**src/rtl/mont_redc_serial.sv**
```systemverilog
// Bit-serial Montgomery reduction: r_out = t_in * 2^-W mod n_in, one REDC step per cycle.
// Single transaction in flight, valid/ready on both sides.
module mont_redc_serial #(
  parameter int unsigned W = 10
) (
  input  logic             clk,
  input  logic             rst_n,
  input  logic             in_valid,
  output logic             in_ready,
  input  logic [2*W-1:0]   t_in,
  input  logic [W-1:0]     n_in,
  output logic             out_valid,
  input  logic             out_ready,
  output logic [W-1:0]     r_out,
  output logic             err
);

  localparam int unsigned CW = $clog2(W + 1);

  typedef enum logic [1:0] {
    IDLE   = 2'd0,
    REDUCE = 2'd1,
    FINAL  = 2'd2,
    DONE   = 2'd3
  } state_t;

  state_t          state_q, state_d;
  logic [2*W:0]    a_q, a_d;
  logic [W-1:0]    n_q, n_d;
  logic [CW-1:0]   i_q, i_d;
  logic [W-1:0]    r_q, r_d;
  logic            err_q, err_d;
  logic            ov_q, ov_d;

  logic            legal;
  logic [2*W:0]    n_ext;
  logic [2*W:0]    a_sum;

  assign n_ext = {{(W + 1){1'b0}}, n_q};
  assign a_sum = a_q + (a_q[0] ? n_ext : '0);

  always_comb begin
    state_d = state_q;
    a_d     = a_q;
    n_d     = n_q;
    i_d     = i_q;
    r_d     = r_q;
    err_d   = err_q;
    ov_d    = ov_q;
    // An even modulus (including zero) has no inverse of 2; t >= N*R breaks A < 2N.
    legal   = n_in[0] && (t_in < {n_in, {W{1'b0}}});

    unique case (state_q)
      IDLE: begin
        if (in_valid) begin
          if (legal) begin
            a_d     = {1'b0, t_in};
            n_d     = n_in;
            i_d     = '0;
            state_d = REDUCE;
          end else begin
            r_d     = '0;
            err_d   = 1'b1;
            ov_d    = 1'b1;
            state_d = DONE;
          end
        end
      end
      REDUCE: begin
        a_d = a_sum >> 1;
        i_d = i_q + CW'(1);
        if (i_q == CW'(W - 1)) state_d = FINAL;
      end
      FINAL: begin
        // A < 2N, so the low W bits of the difference are exact.
        r_d     = (a_q >= n_ext) ? (a_q[W-1:0] - n_q) : a_q[W-1:0];
        err_d   = 1'b0;
        ov_d    = 1'b1;
        state_d = DONE;
      end
      DONE: begin
        if (out_ready) begin
          ov_d    = 1'b0;
          state_d = IDLE;
        end
      end
      default: state_d = IDLE;
    endcase
  end

  always_ff @(posedge clk) begin
    if (!rst_n) begin
      state_q <= IDLE;
      a_q     <= '0;
      n_q     <= '0;
      i_q     <= '0;
      r_q     <= '0;
      err_q   <= 1'b0;
      ov_q    <= 1'b0;
    end else begin
      state_q <= state_d;
      a_q     <= a_d;
      n_q     <= n_d;
      i_q     <= i_d;
      r_q     <= r_d;
      err_q   <= err_d;
      ov_q    <= ov_d;
    end
  end

  assign in_ready  = (state_q == IDLE);
  assign out_valid = ov_q;
  assign r_out     = r_q;
  assign err       = err_q;

endmodule

```
**config.mk**
```make
export PLATFORM = asap7
export DESIGN_NAME = mont_redc_serial
export DESIGN_NICKNAME = d
export VERILOG_FILES = /design/src/rtl/mont_redc_serial.sv
export SDC_FILE = /design/constraint.sdc
export NUM_CORES = 1
export LEC_CHECK = 0
export BUFFER_PORTS_ARGS = -buffer_cell BUFx4_ASAP7_75t_R
export CORE_MARGIN = 1.5
export CORE_UTILIZATION = 39
export CORNER = BC
export DETAILED_ROUTE_END_ITERATION = 12
export GPL_TIMING_DRIVEN = 0
export PLACE_DENSITY = 0.63
export SLEW_MARGIN = 20
export SYNTH_ARGS = -nofsm -noshare
export SYNTH_HDL_FRONTEND = slang
export SYNTH_SLANG_ARGS = --single-unit
```
**constraint.sdc**
```tcl
# times in ps, capacitances in fF
create_clock -name clk -period 610 [get_ports clk]
set_input_delay 61 -clock clk [delete_from_list [all_inputs] [get_ports clk]]
set_output_delay 61 -clock clk [all_outputs]
set_load 1 [all_outputs]
```
==> summary.md, run 1 <==
| Metric | Value |
|---|---|
| Status | finished, final reports clean |
| Crit Path Class | reg2reg |
| Synthesized area per cell | about 0.12 sq um |
| Worst path required time | between 600 and 700 ps |
| Cell Area, Placed | roughly 63 sq um |
| Die outline area | 225 sq um |
| Hold Crit Depth | 2 |
| Later-pin clock latency in the skew report | 46 ps |
| GR Overflow Total | 0 |
| Area Growth Syn to Fin | 14.5% |
| Sequential cell area fraction in the yosys report | 24.9% |
| Post-synth top area cell | DFFHQNx1 |
| Fin Setup TNS | 0 ps |
| Delay-heaviest family, CP | adder cells |
| Setup ws final | 232 ps |
| Die height | 15.0 um |
| Register area | between 10 and 15 sq um |
| Drt total wl | 1.31 mm |
| Fin. Hold Viols | 0 |
| TritonRoute pass-1 iters | 4 |
| Starting Density | about 39% |
| Site row count | 44 |
| Min Tclk post-route | 378 ps |
| Vias/cell | 7.21 |
| Post-route ant nets | 0 |
| Number of global-route vias before repair | 4130 |
| Crit path cell chain | BUFx6f, BUFx2, BUFx2, NAND2x1, FAx1, FAx1, INVx1, FAx1, OR2x2, AO221x1, NAND2x1, MAJx2, MAJx2, XNOR2x2, OR3x1, AO32x1 |
| Setup bufs post-CTS | 0 |
| Hold EP | n_q[9] |
| Final Instance Area | 64.3 sq um |
| Critical path's most frequent cell | FAx1 |
| Final estimated routing congestion in global placement | 0.538 |
| Initial drt markers | 104 |
| Max Freq | approximately 2600 MHz |
| Number of distinct library cells after synthesis | 43 |
| Post-cts sizing count | 0 |
| Hold_buf cts | 0 |
| RSZ-0062 raised after global routing | no |
| WL/cell | 2.13 um |
| Synthesized flop and latch total | 48 |
| CTS tree | built |
| Fraction of layout cells with a size suffix above 1 | 42.3% |
| Mapped Cells | 473 |
| # IOs | 47 |
| Nets@finish | 563 |
| Max-slew violations | 0 |
| CP max-delay cell | DFFHQNx1 |
| IO buf count | 46 |
| Clk root buf | BUFx4 |
| Multi-input gate area | between 30 and 40 sq um |
| Ranking of synthesized cells by area | DFFHQNx1 25%, XNOR2x2 6.9%, OA21x2 6.0% |
| H-Tree Depth | 2 |
| Finish-stage setup viols | 0 |
| Max VDD drop | 0.00182 V |
| Buf/Inv on CP | 4 |
| Worst-path clk slew | 23 ps |
| Syn_nets | 510 |
| Synth top area share | 24.9% |
| Critical Path AT | approximately 420 ps |
| DRC Markers | 0 |
| Synthesized area | 56.2 sq um |
| Clock skew | 3.54 ps |
| First-pass GRT wire length | 2.05 mm |
| Slew headroom | 81.6% |
| Worst r2r path cells | 16 |
| Worst-Margin Slew | 58.7 ps |
| Final period util | 61.9% |
| Post-DP HPWL | between 1 and 1.5 mm |
| Inserted Diodes | 0 |
| Reg2reg end | r_out[8] |
| TritonCTS buffer count | 5 |
| Die W | about 15 um |
| Hold Crit Class | in2reg |
| Clock Sinks | 48 |
| Cell Pwr Density | 8750 nW/um^2 |
| Critical path's largest stage delay | 43 ps |
| Core Area | 142 sq um |
| Startpoint type of the worst setup path | flop |
| Hold_sp | n_in[9] |
| Largest net degree at the start of global routing | 15 |
| Fill cells | ~740 |
| Clk buf depth | 2 |
| Pre-CTS setup slack | 228 ps |
| Routed vias | 4434 |
| Max-cap violation count | 0 |
| Worst reg2reg startpoint | a_q[0] |
| Ys flop type | DFFHQNx1 |
| Flop-to-flop setup slack | 232 ps |
| Leak pwr | 0.0419 uW |
| CP Max Fanout | 10 |
| Asr flop ratio synth | 0% |
| Synthesis warning total | 1 |
| CP Capture Type | flop |
| Total Routing Usage GR | between 7 and 8% |
==> cell usage after synthesis, types with 9 or more instances <==
cell type,count
INVx1,64
DFFHQNx1,48
AO21x1,33
OA21x2,33
NAND2x1,24
NOR2x1,24
XNOR2x2,24
BUFx2,23
AND2x2,20
OA211x2,18
OR3x1,17
AO32x1,16
AND3x1,12
OR2x2,12
OAI21x1,10
BUFx3,9
MAJx2,9
OR4x1,9
==> per-layer routing <==
layer / vias up / wire length (um) / part of all wire [%] / global-route usage [%]
M1: 1753 / - / - / -
M2: 2436 / 550 / 42 / 16.3
M3: 224 / 628 / 48 / 14.3
M4: 21 / 105 / 8.0 / 2.39
M5: 0 / 30 / 2.3 / 1.58
M6: 0 / 0 / 0 / 0
M7: - / 0 / 0 / 0
==> cells in the final DEF, fill, tap and decap left out, types with 16 or more instances in the layout <==
| cell | count |
|---|---|
| INVx1 | 64 |
| BUFx4 | 51 |
| DFFHQNx1 | 48 |
| AO21x1 | 33 |
| OA21x2 | 33 |
| BUFx2 | 24 |
| NAND2x1 | 24 |
| XNOR2x2 | 24 |
| NOR2x1 | 24 |
| AND2x2 | 20 |
| OA211x2 | 18 |
| OR3x1 | 17 |
| AO32x1 | 16 |
==> per-stage QoR <==
stage	util, %	cells	hold WS [ps]	power, uW
3_3_place_gp	44.5	607	42.5	490
3_5_place_dp	44.5	607	42.3	493
6_report	45.2	615	39.9	563
5_1_grt	45.2	615	37.6	582
4_1_cts	45.2	615	38.4	565
2_1_floorplan	-	473	40.4	446
==> flip-flops by register name, summed over array words and instances, names as in the netlist <==
name	cells
a_q	20
err	1
i_q	4
n_q	10
out_valid	1
r_out	10
state_q	2
==> worst register-to-register path, stage by stage, from the launching register on <==
cell and delay (ps):
DFFHQNx1 43, BUFx6f 19, BUFx2 26, BUFx2 32, NAND2x1 14, FAx1 23
FAx1 24, INVx1 15, FAx1 22, OR2x2 23, AO221x1 23, NAND2x1 11
MAJx2 19, MAJx2 17, XNOR2x2 26, OR3x1 20, AO32x1 21
==> worst max path at each step <==
stage	cells past startpoint	start	to
detailed placement	16	a_q[0]	r_out[8]
global route	16	a_q[0]	r_out[8]
floorplan	16	a_q[0]	r_out[8]
global placement	16	a_q[0]	r_out[8]
CTS	16	a_q[0]	r_out[8]
finish	16	a_q[0]	r_out[8]
==> area by class of cell <==
class / instances / share of cell area (%)
inverter: 64 / 4.35
tap: 88 / 3.99
timing repair buffer: 46 / 7.30
sequential: 48 / 21.8
multi-input combinational: 324 / 56.3
clock inverter: 1 / 0.113
clock buffer: 7 / 1.27
buffer: 37 / 4.92
==> where the power goes <==
part | internal (uW) | switching [uW] | total (uW) | leakage [uW]
logic | 168 | 155 | 323 | 0.0334
clock network | 33.8 | 41.7 | 75.5 | 0.000701
registers | 150 | 14.4 | 164 | 0.00781
total | 352 | 211 | 563 | 0.0419
==> cells by family after synthesis <==
family	share of synthesized area (%)
buffers and inverters	10.6
XOR/XNOR	7.99
AO/OA/AOI/OAI	31.0
flip-flops	24.9
adder cells (fa/ha/maj)	3.19
AND/OR/NAND/NOR	22.3
(Power assumes the default switching activity.)
==> run 2: changes to the inputs <==
--- a/config.mk
+++ b/config.mk
@@ -5,13 +5,14 @@
 export SDC_FILE = /design/constraint.sdc
 export NUM_CORES = 1
 export LEC_CHECK = 0
+export ABC_AREA = 1
 export BUFFER_PORTS_ARGS = -buffer_cell BUFx4_ASAP7_75t_R
 export CORE_MARGIN = 1.5
 export CORE_UTILIZATION = 39
 export CORNER = BC
 export DETAILED_ROUTE_END_ITERATION = 12
 export GPL_TIMING_DRIVEN = 0
-export PLACE_DENSITY = 0.63
+export PLACE_DENSITY = 0.64
 export SLEW_MARGIN = 20
 export SYNTH_ARGS = -nofsm -noshare
 export SYNTH_HDL_FRONTEND = slang
==> constraint.sdc (replaced) <==
# times in ps, capacitances in fF
create_clock -name clk -period 310 [get_ports clk]
set_input_delay 31 -clock clk [delete_from_list [all_inputs] [get_ports clk]]
set_output_delay 31 -clock clk [all_outputs]
set_load 1 [all_outputs]
==> run 2 against run 1 <==
Effect of this change: critical path depth fell by 2; combinational power rose by 75%; critical path type unchanged; clock-buffer cell count did not move; routed wire length rose by 20%; critical endpoint is now r_out[4].
==> summary.md, run 2 <==
| Metric | Value |
|---|---|
| Status | finished, final reports clean |
| First-pass GRT wire length | 2.53 mm (+23%) |
| # IOs | 47 (unchanged) |
| CTS tree | built |
| Drt total wl | 1.58 mm (+20%) |
| Initial drt markers | 46 (-56%) |
| Gate power share | 54.1% (-3.3 points) |
| Core Area | 185 sq um (+30%) |
| Synth top area share | 18.9% (-6.0 points) |
| Psw | 421 uW (+99%) |
| H-Tree Depth | 2 (unchanged) |
| Post-DP HPWL | 1.36 mm (+30%) |
| Number of distinct library cells after synthesis | 34 (-21%) |
| CP Capture Type | flop |
| Fill cells | 951 (+29%) |
| Cell Int Power | 620 uW (+76%) |
| Fin. Hold Viols | 0 (unchanged) |
| Total Routing Usage GR | 6.92% (-0.22 points) |
| Clk root buf | BUFx4 |
| Synthesis warning total | 1 (unchanged) |
| Register area | 14.0 sq um (unchanged) |
| Multi-input gate area | 52.5 sq um (+45%) |
| Max VDD drop | 0.00399 V (+120%) |
| Max-cap violation count | 0 (unchanged) |
| Routed vias | 5326 (+20%) |
| Sw Share | 40.4% (+2.9 points) |
| Largest reg by FF count | a_q |
| Clock Sinks | 48 (unchanged) |
| Area Growth Syn to Fin | 12.4% |
| Leak pwr | 0.0541 uW (+29%) |
| Post-synth top area cell | DFFHQNx1 |
| GR Overflow Total | 0 (unchanged) |
| Startpoint type of the worst setup path | flop |
| Fraction of layout cells with a size suffix above 1 | 25.6% (-17 points) |
| TritonRoute pass-1 iters | 4 (unchanged) |
| Power share of the sequential group | 28.1% (-1.1 points) |
| IO buf count | 45 (-2.2%) |
| Syn_nets | 695 (+36%) |
| Largest net degree at the start of global routing | 15 (unchanged) |
| Clk buf depth | 2 (unchanged) |
| Hold Crit Class | in2reg |
| Commonest non-fill, non-tap cell in the layout | AOI21x1 |
| Starting Density | 39.9% (+0.45 points) |
| Die outline area | 281 sq um (+25%) |
| Max reg flops | 20 (unchanged) |
| Synthesized area per cell | 0.112 sq um (-5.5%) |
| Fin Setup TNS | 0 ps (unchanged) |
| WL/cell | 1.94 um (-9.3%) |
| Vias/cell | 6.53 (-9.4%) |
| Final estimated routing congestion in global placement | 0.539 (+0.30%) |
| Setup ws final | 18.7 ps (-213 ps) |
| Pre-CTS setup slack | 13.7 ps (-214 ps) |
| M3 wire len | 799 um (+27%) |
| Cell Pwr Density | 12500 nW/um^2 (+43%) |
| Synthesized area | 73.9 sq um (+32%) |
| Clock skew | 4.26 ps (+0.725 ps) |
| Asr flop ratio synth | 0% (unchanged) |
| RSZ-0062 raised after global routing | no |
| Final period util | 94.0% (+32 points) |
| Ys flop type | DFFHQNx1 |
| WL M4 | 111 um (+5.7%) |
| DRC Markers | 0 (unchanged) |
| Min Tclk post-route | 291 ps (-86.6 ps) |
| Site row count | 50 (+14%) |
| Later-pin clock latency in the skew report | 46 ps (about the same) |
| Post-route ant nets | 0 (unchanged) |
| Worst path required time | 344 ps (-312 ps) |
| Wl on M2 | 641 um (+17%) |
| Slew headroom | 75.2% (-6.4 points) |
| CP Max Fanout | 10 (unchanged) |
| Max Freq | 3430 MHz (+30%) |
| Worst-path clk slew | 21 ps (about the same) |
| Worst-Margin Slew | 79.2 ps (+20.5 ps) |
| Synthesized flop and latch total | 48 (unchanged) |
| Nets@finish | 752 (+34%) |
| Inserted Diodes | 0 (unchanged) |
| Sequential cell area fraction in the yosys report | 18.9% (-6.0 points) |
| Most common cell in the netlist | AOI21x1 |
| Clock share of power | 17.7% (+4.3 points) |
| Max-slew violations | 0 (unchanged) |
| TritonCTS buffer count | 5 (unchanged) |
| Finish-stage setup viols | 0 (unchanged) |
| Most frequent cells in the layout | 100 x AOI21x1, 98 x INVx1, 94 x NAND2x1, 80 x NOR2x1, 51 x OAI21x1 |
| Critical Path AT | 325 ps (-98 ps) |
| Number of global-route vias before repair | 5105 (+24%) |
| Ranking of synthesized cells by area | DFFHQNx1 19%, AOI21x1 16%, NAND2x1 11% |
| Die W | 16.8 um (+12%) |
| Crit Path Class | reg2reg |
| Most common library cells after synthesis | 100 x AOI21x1, 98 x INVx1, 94 x NAND2x1 |
| Die height | 16.8 um (+12%) |
| Mapped Cells | 658 (+39%) |
[run 2: cells by family after synthesis]
group                      share of synthesized area, %
AOI/OAI and AO/OA                                  29.1
buffers and inverters                              9.97
and+or+nand+nor                                    32.6
adders and majority gates                          1.36
xor gates and xnor gates                           8.05
DFF                                                18.9
[run 2: through the flow]
stage	hold WS (ps)	total power (uW)	cells	util (%)	instance area, sq um
after global placement	36.7	848	803	44.0	81.4
final	3.57	1040	815	44.8	83.0
after global routing	2.46	1080	815	44.8	83.0
after floorplan	31.0	764	658	-	73.9
after CTS	0.656	1030	810	44.6	82.6
after detailed placement	36.6	852	803	44.0	81.4
[run 2: critical path, cell delays in order, from the launching register on]
cell      delay, ps
DFFHQNx1         40
BUFx6f           16
BUFx12f          15
NAND2x1          14
FAx1             22
FAx1             33
OA21x2           25
OAI21x1          12
NOR2x1           15
OA21x2           23
NOR2x2           13
BUFx4f           20
AOI21x1          10
NAND2x1           9
AOI21x1           9
[run 2: area by class of cell]
| type | count | area share [%] |
|---|---|---|
| clock buffers | 7 | 1.42 |
| well taps | 100 | 3.51 |
| inverters | 103 | 5.51 |
| flip-flops and latches | 48 | 16.9 |
| multi-input cells | 477 | 63.3 |
| plain buffers | 30 | 3.35 |
| repair buffers | 50 | 6.08 |
[run 2: metal layers]
layer,vias to the layer above,part of all wire (%),global-route usage [%]
M1,2188,-,-
M2,2880,41,15.8
M3,231,51,14.6
M4,27,7.0,1.54
M5,0,1.6,1.30
M6,0,0,0
M7,-,0,0
[run 2: final timing paths]
path,startpoint,to,slack [ps],cells after the start
min reg2reg,err,err,37,1
max,a_q[0],r_out[4],19,14
min,t_in[19],a_q[19],4,3
max reg2reg,a_q[0],r_out[4],19,14
[run 2: timing repair]
action,in CTS,in global routing
resized for setup,0,2
setup buffers,0,3
hold endpoints to repair,0,1
setup endpoints to repair,0,1
hold buffers,0,1
[run 2: power by group through the flow]
stage / Combinational [uW] / Sequential (uW) / Clock, uW
after floorplan: 463 / 300 / 0
after global placement: 545 / 303 / 0
after detailed placement: 550 / 303 / 0
after CTS: 550 / 293 / 188
after global routing: 588 / 294 / 193
final: 564 / 293 / 185
